### src/rtl/dmem_access_ctrl.sv
// dmem_access_ctrl: load/store bus controller with core stall, fault pulses and bus timeout
module dmem_access_ctrl #(
  parameter int ADDR_W = 32,
  parameter int TIMEOUT = 16
) (
  input  logic              clk,
  input  logic              rst,
  input  logic              mem_read,
  input  logic              mem_write,
  input  logic [1:0]        load_type,
  input  logic              store_type,
  input  logic [ADDR_W-1:0] addr,
  input  logic [31:0]       wdata,
  output logic [31:0]       rdata,
  output logic              stall,
  output logic              misaligned,
  output logic              bus_err,
  output logic              bus_req,
  output logic              bus_we,
  output logic [ADDR_W-1:0] bus_addr,
  output logic [31:0]       bus_wdata,
  output logic [3:0]        bus_be,
  input  logic              bus_ready,
  input  logic [31:0]       bus_rdata
);
  localparam int CW = TIMEOUT > 2 ? $clog2(TIMEOUT) : 1;
  typedef enum logic [1:0] {IDLE, WAIT, DONE} state_t;
  state_t state, state_n;
  logic [CW-1:0] cnt;
  logic [ADDR_W-1:0] cap_addr;
  logic [31:0] cap_wd, result, lane_ext;
  logic [3:0] cap_be;
  logic [1:0] cap_lt;
  logic [7:0] lane;
  logic cap_we, err, valid, fault, start, term;
  assign valid = mem_read | mem_write;
  assign fault = mem_write ? (!store_type && addr[1:0] != 2'b00)
                           : (load_type == 2'b11 || (load_type == 2'b00 && addr[1:0] != 2'b00));
  assign start = state == IDLE && valid && !fault;
  assign term = state == WAIT && !bus_ready && cnt == CW'(TIMEOUT - 1);
  assign lane = bus_rdata[8*cap_addr[1:0] +: 8];
  assign lane_ext = cap_lt == 2'b01 ? {24'h0, lane} :
                    cap_lt == 2'b10 ? {{24{lane[7]}}, lane} : bus_rdata;
  always_ff @(posedge clk)
    if (rst) state <= IDLE;
    else state <= state_n;
  always_comb begin
    state_n = state == IDLE ? (start ? WAIT : IDLE) :
              state == WAIT ? (bus_ready || term ? DONE : WAIT) : IDLE;
  end
  // Write-side lane data and enables are resolved at capture so the bus sees plain registers in WAIT.
  always_ff @(posedge clk) begin
    if (rst) begin
      cnt <= '0;
      cap_addr <= '0;
      cap_wd <= '0;
      cap_be <= '0;
      cap_lt <= '0;
      cap_we <= 1'b0;
      result <= '0;
      err <= 1'b0;
    end else begin
      cnt <= state == WAIT && !bus_ready && !term ? cnt + CW'(1) : '0;
      if (start) begin
        cap_addr <= addr;
        cap_lt <= load_type;
        cap_we <= mem_write;
        cap_be <= mem_write && store_type ? 4'b0001 << addr[1:0] : 4'hF;
        cap_wd <= !mem_write ? 32'h0 : store_type ? {4{wdata[7:0]}} : wdata;
      end
      if (state == WAIT) begin
        result <= bus_ready && !cap_we ? lane_ext : 32'h0;
        err <= !bus_ready;
      end
    end
  end
  always_comb begin
    stall = start || state == WAIT;
    misaligned = state == IDLE && valid && fault;
    bus_req = state == WAIT;
    bus_we = state == WAIT && cap_we;
    bus_addr = state == WAIT ? {cap_addr[ADDR_W-1:2], 2'b00} : '0;
    bus_wdata = state == WAIT ? cap_wd : 32'h0;
    bus_be = state == WAIT ? cap_be : 4'h0;
    rdata = state == DONE ? result : 32'h0;
    bus_err = state == DONE && err;
  end
endmodule

### config.mk
export PLATFORM = asap7
export DESIGN_NAME = dmem_access_ctrl
export DESIGN_NICKNAME = d
export VERILOG_FILES = /design/src/rtl/dmem_access_ctrl.sv
export SDC_FILE = /design/constraint.sdc
export NUM_CORES = 1
export LEC_CHECK = 0
export BUFFER_PORTS_ARGS = -buffer_cell BUFx2_ASAP7_75t_R
export CORE_ASPECT_RATIO = 1.5
export CORE_MARGIN = 1
export CORE_UTILIZATION = 59
export CORNER = WC
export DETAILED_ROUTE_END_ITERATION = 10
export GPL_TIMING_DRIVEN = 0
export PLACE_DENSITY_LB_ADDON = 0.2
export SLEW_MARGIN = 20
export SYNTH_ARGS = -nofsm -noshare
export SYNTH_HDL_FRONTEND = slang
export SYNTH_SLANG_ARGS = --single-unit
### constraint.sdc
# times in ps, capacitances in fF
create_clock -name clk -period 620 [get_ports clk]
set_input_delay 62 -clock clk [delete_from_list [all_inputs] [get_ports clk]]
set_output_delay 62 -clock clk [all_outputs]
set_load 1 [all_outputs]
## Word-level counts from Yosys, hierarchy flattened

Cells that the tools add are included.

- Reduce and logical (&&, ||, !) cells: 24
- Shifts and indexed selects: 2
- Add/subtract/negate cells: 1
- Bitwise logic cells: 2
- Multiplexer cells: 15
- Eq/ne operators: 6

Operators with widths:

| operator | number |
|---|---|
| 32-bit 2-to-1 mux | 8 |
| 32-bit by 6-bit indexed part select with 8-bit output | 1 |
| 1-bit logical AND | 12 |
| 4-bit 2-to-1 mux | 2 |
| 2-bit equality test (second input constant) | 3 |
| 2-bit 2-to-1 mux | 3 |
| 1-bit logical NOT | 5 |
| 4-bit by 1-bit adder with 4-bit output (second input constant) | 1 |
| 2-bit by 1-bit equality test with 1-bit output (second input constant) | 2 |
| 4-bit equality test (second input constant) | 1 |
| 2-bit logical NOT | 2 |
| 1-bit by 2-bit << shifter with 4-bit output (first input constant) | 1 |
| 1-bit logical OR | 3 |
| 1-bit 2-to-1 mux | 2 |
| 2-bit nonzero test | 1 |
| 2-bit OR reduction | 1 |
| 1-bit NOT | 1 |
| 1-bit bitwise OR | 1 |

- Output and inout bits: 105
- Register bits: 110
- Logic and storage cells: 59
- Input port bits: 104

## Logic depth before layout (Yosys ltp)

Gate-level depths: netlist of the first run.

- Depth after elaboration: 8
- Depth in mapped cells: 7
- Depth with buffers taken out: 5

## Worst setup path after synthesis of the first run

Ideal clock, no wire load.

- Path type: flip-flop to flip-flop
- From: reg cap_addr[0]
- To: reg result[21]
- Required time: 590.2 ps
- Path buffers: 2
- Arrival: 348.1 ps
- Path slack: 242.1 ps
- Library setup time: 29.8 ps
- Stages on the path, launching flop included: 7
- Path through: DFFHQNx1 INVx2 OA211x2 OR4x1 BUFx3 BUFx12f AOI221x1

- Cells in the longest elaborated chain, start to end: 4

Ends and longest elaborated chain:

| what | line | text |
|---|---|---|
| from (decl) | 30 | `logic [ADDR_W-1:0] cap_addr;` |
| from (signal assigned) | 65 | `cap_addr <= addr;` |
| 32-bit by 6-bit indexed part select with 8-bit output | 41 | `assign lane = bus_rdata[8*cap_addr[1:0] +: 8];` |
| 32-bit 2-to-1 mux | 43 | `cap_lt == 2'b10 ? {{24{lane[7]}}, lane} : bus_rdata;` |
| 32-bit 2-to-1 mux | 42 | `assign lane_ext = cap_lt == 2'b01 ? {24'h0, lane} :` |
| 32-bit 2-to-1 mux | 72 | `result <= bus_ready && !cap_we ? lane_ext : 32'h0;` |
| to (signal assigned) | 72 |  |
| to (decl) | 31 | `logic [31:0] cap_wd, result, lane_ext;` |

No other way between the ends.
A chain may end at the register's enable or synchronous reset.

## Worst setup path after layout of the first run

- From: reg state[0]
- To: out bus_wdata[29]

- Cells in the longest elaborated chain, start to end: 2

Ends and longest elaborated chain:

| what | line | text |
|---|---|---|
| from (decl) | 28 | `state_t state, state_n;` |
| from (signal assigned) | 46 | `else state <= state_n;` |
| 2-bit by 1-bit equality test with 1-bit output | 83 | `bus_wdata = state == WAIT ? cap_wd : 32'h0;` |
| 32-bit 2-to-1 mux | 83 |  |
| to (decl) | 21 | `output logic [31:0] bus_wdata,` |

No other way between the ends.

==> reports/summary.md, run 1 <==
The nature of the critical path endpoint is a primary output. Wire length of the first global-routing pass: 3650 um. The flow ran to the end, and the final reports show no timing, DRC or antenna violations. For this run, the leading register cell type out of synthesis is DFFHQNx1_ASAP7_75t_R. Buffers added to address setup during post-CTS repair amount to 0. The die covers 235 um^2. The number of synthesis warnings was 1. Summing over every cut layer, the via total after detailed routing is 7,951. Setup violations remaining at the end of the flow were counted as 0.

The tools report the maximum buffer depth of the clock tree as 2. Biggest area consumer among synthesized cells: DFFHQNx1_ASAP7_75t_R. From synthesis to final layout, the design area changed by 20.6%. Of all flip-flops after synthesis, the portion carrying an async set or reset was 0%. The tools report the register area share after synthesis as 30.8%.

Setup repair after global routing left no endpoint under its margin. Traced cell by cell, the critical path runs through INVx1 -> NAND2x1 -> BUFx2 -> BUFx2 -> NOR2x1 -> BUFx2. The synthesized flop and latch total came out at 110. In this design, the critical path's most frequently occurring cell is BUFx2_ASAP7_75t_R. Final max-slew violation count: 0. The share of the synthesized area in the top cell type is 30.8%, and the starting utilization of the core area is 59.6%. After detailed routing, the number of remaining DRC violations is 0.

Along the worst path, the maximum fanout reaches 10. Gates resized during post-CTS repair numbered 0. The layout cell share with drive strength beyond 1 is 47.2%, and the total power draw is 438 uW. For the pin with the worst max-slew slack, the measured transition is 122 ps. Leaving out fill and tap cells, the most frequent cell in the layout is BUFx2_ASAP7_75t_R. The antenna diode count was 0; the initial detailed-routing violation count was 204. In this run the tool buffered the top-level ports with 205 buffer cells.

Master of the slowest instance on the critical path: DFFHQNx1_ASAP7_75t_R. The static leakage power was 1.61 uW. Fill cells in the final layout number 1,001.

Pin placement for this block handled 209 I/O pins. After routing, the total negative slack on setup checks comes to 0 ps. The clock net in this run drives a total of 110 sinks. The clock slew at the register clock pins of the worst setup and hold paths came out at 50 ps. TritonCTS built the clock tree. The via count of the first global-routing pass was 7,683.

At the worst endpoint, the required time is 558 ps. Buffers inserted during clock tree synthesis total 9. The wire length per cell is 2.09 um. The worst stage delay on the critical path works out to 102 ps. In this run the clock root is driven by a BUFx4_ASAP7_75t_R.

Measured on the finished design, the core utilization comes to 71.9%. The area of the placeable core was 175 um^2; the final net count was 1,123. The number of non-filler instances in the completed layout is 1,144, and the gate count after technology mapping is 802. The mapped netlist covers 104 um^2. Routability-driven placement finished with a final weighted congestion of 0.551. Entering global routing, the biggest net connects 20 pins.

For this run, the top clock speed supported by timing is 1780 MHz. The die extent in x was 12.9 um. The tools report the critical path launch point type as a flop. Hold repair after CTS inserted 0 buffers.

The arrival time of the worst setup path was 499 ps. The hold violation total from the final report is 0, and the post-detailed-placement half-perimeter wirelength is 1950 um. The maximum level of the CTS H-tree was 3. Measured against its own limit, the worst slew margin works out to 62.0%. Counting tap cells, the placed design contains a total of 1,128 instances. The power density relative to cell area is 3480 mW/mm^2, and the number of cells on the worst hold path is 3. After detailed routing, the number of vias per cell comes to 6.95. The pre-antenna-repair detailed-routing pass consisted of 3 iterations. The tool flagged a number of max-cap violations equal to 0. On the final layout, the worst hold slack is 6.43 ps. The die is 18.3 um tall.

For this run the aggregate overflow at the end of global routing stands at 0. The detail route stage leaves a number of antenna-violating nets equal to 0. The worst path uses 90.4% of the clock period. The tools report the latest clock arrival within the worst-skew pair as 100 ps.

The total number of placement rows came out at 60. Counting cells, the worst reg-to-reg path comes to 6. The final layout contains routed wiring with a total length of 2390 um. Worst min-delay path class: input pin to flop. Across the routed clock network, the largest skew measured is 7.54 ps. The tools report the number of distinct library cells after synthesis as 28. Dividing the synthesized area by the synthesized cell count gives 0.130 um^2. The run gives 1.86 mV as the largest voltage drop on the vdd net.

After synthesis, the cell types taking the most area are DFFHQNx1_ASAP7_75t_R, NOR2x1_ASAP7_75t_R, AO21x1_ASAP7_75t_R, AO211x2_ASAP7_75t_R, OA211x2_ASAP7_75t_R. Leaving out fill and tap cells, the most frequent cells in the layout are BUFx2_ASAP7_75t_R, DFFHQNx1_ASAP7_75t_R, NOR2x1_ASAP7_75t_R. Global routing used 12.0% of the available tracks across all layers. The critical path is of the flop to primary output type. The clock period minus worst slack works out to 561 ps.
registers in the layout, indices dropped and copies added, names as in the netlist:
register / count
cap_addr: 32
cap_be: 4
cap_lt: 2
cap_wd: 32
cap_we: 1
cnt: 4
err: 1
result: 32
state: 2
routing by layer:
metal	wire length (um)	vias up	track usage (%)
M7	0	-	0
M6	0	0	0
M5	136	0	4.89
M4	229	131	4.02
M3	1240	490	26.0
M2	777	4111	23.1
M1	-	3219	-
path summary, 6_finish.rpt:
check	start	endpoint	slack [ps]
max	state[0]	bus_wdata[29]	59
min	bus_ready	cnt[0]	6
max reg2reg	cap_addr[0]	result[12]	192
min reg2reg	cnt[3]	cnt[3]	87
cells by family after synthesis:
| family | synth area share (%) |
|---|---|
| compound gates | 31.8 |
| simple gates | 22.5 |
| buf+inv | 14.6 |
| flops | 30.8 |
| xor+xnor | 0.308 |
| other cells | 0.0420 |
cell type report:
cell class | instances | area, um^2 | area share [%]
tie cells | 2 | 0.0875 | 0.0696
well taps | 120 | 3.50 | 2.78
inverters | 59 | 2.60 | 2.06
plain buffers | 122 | 12.6 | 10.0
clock buffers | 12 | 1.91 | 1.52
flip-flops and latches | 110 | 32.1 | 25.5
clock inverters | 4 | 1.09 | 0.870
multi-input cells | 510 | 56.9 | 45.3
repair buffers | 205 | 14.9 | 11.9
synth_stat cells, types with 2 or more instances:
cell type	instances
AO211x2_ASAP7_75t_R	34
AND3x1_ASAP7_75t_R	33
BUFx12f_ASAP7_75t_R	3
OR3x1_ASAP7_75t_R	10
NOR2x1_ASAP7_75t_R	104
AOI221x1_ASAP7_75t_R	24
OR4x1_ASAP7_75t_R	2
AOI21x1_ASAP7_75t_R	2
BUFx4f_ASAP7_75t_R	7
BUFx3_ASAP7_75t_R	5
AND2x2_ASAP7_75t_R	33
AO21x1_ASAP7_75t_R	102
BUFx2_ASAP7_75t_R	69
OA21x2_ASAP7_75t_R	17
AOI211x1_ASAP7_75t_R	12
BUFx6f_ASAP7_75t_R	38
OAI21x1_ASAP7_75t_R	12
XNOR2x2_ASAP7_75t_R	2
OA211x2_ASAP7_75t_R	51
DFFHQNx1_ASAP7_75t_R	110
AND5x1_ASAP7_75t_R	36
NAND2x1_ASAP7_75t_R	31
AND4x1_ASAP7_75t_R	3
INVx1_ASAP7_75t_R	58
where the power goes:
group | switching [uW] | total (uW) | internal (uW)
Sequential | 6.41 | 188 | 181
Combinational | 66.5 | 138 | 69.8
Clock | 59.5 | 112 | 52.4
metrics by stage:
| step | setup slack (ps) | area (um^2) |
|---|---|---|
| after floorplan | 242 | 104 |
| after global placement | 176 | 123 |
| after detailed placement | 174 | 123 |
| after CTS | 56.5 | 126 |
| after global routing | 32.9 | 126 |
| final | 59.5 | 126 |
critical path: cells and delay by family (launching register included):
kind,cells,cell delay [ps]
buffers and inverters,4,220
flip-flops,1,102
AND/OR/NAND/NOR,2,74
Note: power is estimated with default switching activity, not from simulation.
==> run 2, diff against run 1 <==
CTS_CLUSTER_DIAMETER = 30   (was not set)
MAX_ROUTING_LAYER = M5   (was not set)
==> run 2 against run 1 <==
- global-route usage rose by 3.6 points
- combinational power is essentially flat
- worst setup slack improved by 1.1 ps
- hold slack lost 0.24 ps
- wire length hardly changed
- largest cell class unchanged
==> reports/summary.md, run 2 (synthesis results as in run 1) <==
The flow ran to the end, and the final reports show no timing, DRC or antenna violations. Headroom to the max-slew limit came out at 61.7%. The library cell used most frequently in the layout, excluding fill and tap cells, is BUFx2_ASAP7_75t_R. The clock network burns 25.7% of the power. The post-route netlist has 47.2% of its cells at a drive strength greater than 1. The logs give 1.61 uW for the static leakage power and 2 for the maximum buffer depth of the clock tree. Timing would allow up to 1790 MHz.

The run gives 0 as the hold violation total from the final report. The highest fanout seen on the critical path was 10; the total DRC errors in the routed layout was 0. Setup violations remaining at the end of the flow were counted as 0. For this configuration, the core starts out at a cell density of 59.6%.

Routability-driven placement finished with a final weighted congestion of 0.599. Once detail routing completed, the nets flagged for antenna violations numbered 0. The data required time at the worst endpoint is 558 ps. After floorplanning, the core was divided into 60 placement rows.

Clock slew at the register clock pins of the worst setup and hold paths: 51 ps. For the initial detailed-routing violation count, the log shows 154. Of the total power, the share spent switching nets is 30.3%. The latest clock arrival within the worst-skew pair came out at 99 ps. Relative to the synthesized area, the layout overhead comes to 20.6%. The detailed-routing iteration count for the pre-antenna-repair pass is 4, and the final max-slew violation count is 0.

After filler insertion, the fill cell instance count of the layout stands at 1,001. For this block, the via count after detailed routing is 7,917. Setup repair after global routing left no endpoint under its margin.

After clock tree synthesis, the setup repair step added 0 buffers. Across the run, the number of max-cap violations was 0. The antenna diode count was 0; the sequential share of power was 42.9%. Combinational logic burns 31.4% of the power. The first global-routing pass estimated 3660 um of wire. The total of cells resized after clock tree synthesis came out at 0. The hold path startpoint was bus_ready. The port buffer count was 205; the flop-to-flop setup slack was 192 ps. Clock tree synthesis selected as its root buffer the cell BUFx4_ASAP7_75t_R. Measured on the finished design, the core utilization comes to 71.9%. In the final layout, the registers with the most flip-flops are cap_addr x32, cap_wd x32, result x32. The floorplan step defined a core boundary enclosing 175 um^2. In the layout the commonest cells are BUFx2_ASAP7_75t_R, DFFHQNx1_ASAP7_75t_R, NOR2x1_ASAP7_75t_R. For the largest net degree at the start of global routing, the log shows 20.

The worst min-delay path class was input pin to flop. Wires add up to 2390 um. The clock sink count came out at 110. Power spread over the standard cell area amounts to 3480 mW/mm^2.

At the pin with the least slew margin, the transition time is 123 ps. Data on the critical path arrives at its endpoint at 497 ps. The worst hold path passes through 3 cells. Clock tree synthesis inserted a total of 9 buffers.

The number of cells on the worst reg-to-reg path is 6. For the finished layout, the period the worst path requires is 559 ps. In this run the vertical extent of the chip is 18.3 um. The net switching power figure is 133 uW, and the total cell area at the placement stage is 123 um^2. Global routing finished with a remaining overflow of 0.

The worst path uses 90.2% of the clock period. Adding up every negative setup slack in the final design gives 0 ps. The via count of the first global-routing pass was 7,668. After detailed routing, the number of vias per cell comes to 6.92.

The run gives 1950 um as the post-detailed-placement half-perimeter wirelength. Summing all non-filler instances in the final layout gives an area of 126 um^2. The worst register-to-register path ends at result[12]. The startpoint identified for the worst register-to-register timing path is cap_addr[0].

The critical path in this run is classified as flop to primary output. The tools report the nature of the critical path endpoint as a primary output. The count of cells in the finished layout, fillers not included, comes to 1,144. The number of buffers inserted for hold repair after clock tree synthesis is 0, and the global routing usage summed across all routing layers is 15.6%. The critical path launch point type is a flop. The wire length per cell is 2.09 um.

The internal power of the cells is 304 uW, and the number of placed instances with taps included is 1,128. The path with the worst hold slack has its endpoint at cnt[0]. For this design the top-level I/O count stands at 209. The total die area is 235 um^2, and the final net count is 1,123. Measured along the x axis, the die boundary spans 12.9 um. Worst clock skew: 7.30 ps. TritonCTS built the clock tree. The maximum level of the CTS H-tree was 3. VDD sags by at most 1.86 mV.
run 2: through the flow:
step,hold slack (ps),worst slack (ps),power (uW)
after global placement,83.3,176,331
after detailed placement,85.4,174,332
after global routing,4.63,32.8,450
after CTS,4.85,56.4,438
final,6.19,60.6,438
after floorplan,81.5,242,305
run 2: final cells by class:
class | count | area (um^2) | share of cell area (%)
plain buffers | 122 | 12.6 | 10.0
inverters | 59 | 2.60 | 2.06
clock inverters | 4 | 1.09 | 0.870
multi-input cells | 510 | 56.9 | 45.3
well taps | 120 | 3.50 | 2.78
repair buffers | 205 | 14.9 | 11.9
flip-flops and latches | 110 | 32.1 | 25.5
tie cells | 2 | 0.0875 | 0.0696
clock buffers | 12 | 1.91 | 1.52
run 2: how the worst max path moves through the flow:
stage	startpoint	endpoint	slack, ps
global placement	state[0]	bus_wdata[28]	176
finish	state[0]	bus_be[0]	61
CTS	state[0]	bus_wdata[28]	56
floorplan	cap_addr[0]	result[21]	242
global route	state[0]	bus_wdata[28]	33
detailed placement	state[0]	bus_wdata[28]	174
run 2: per-layer routing:
layer	vias up	GRT usage (%)	wire length (um)
M6	0	-	0
M1	3219	-	-
M2	4095	23.3	782
M5	0	4.65	132
M3	472	26.2	1250
M7	-	-	0
M4	131	3.88	222
run 2: power groups by stage:
stage | combinational (uW) | clock, uW | sequential (uW)
6_report | 138 | 113 | 188
3_3_place_gp | 136 | 0 | 195
3_5_place_dp | 137 | 0 | 195
4_1_cts | 137 | 113 | 188
2_1_floorplan | 110 | 0 | 194
5_1_grt | 143 | 118 | 189
run 2: critical path: stages (launching register included):
cell	delay (ps)
DFFHQNx1_ASAP7_75t_R	102
INVx1_ASAP7_75t_R	28
NAND2x1_ASAP7_75t_R	41
BUFx2_ASAP7_75t_R	75
BUFx2_ASAP7_75t_R	79
NOR2x1_ASAP7_75t_R	33
BUFx2_ASAP7_75t_R	37
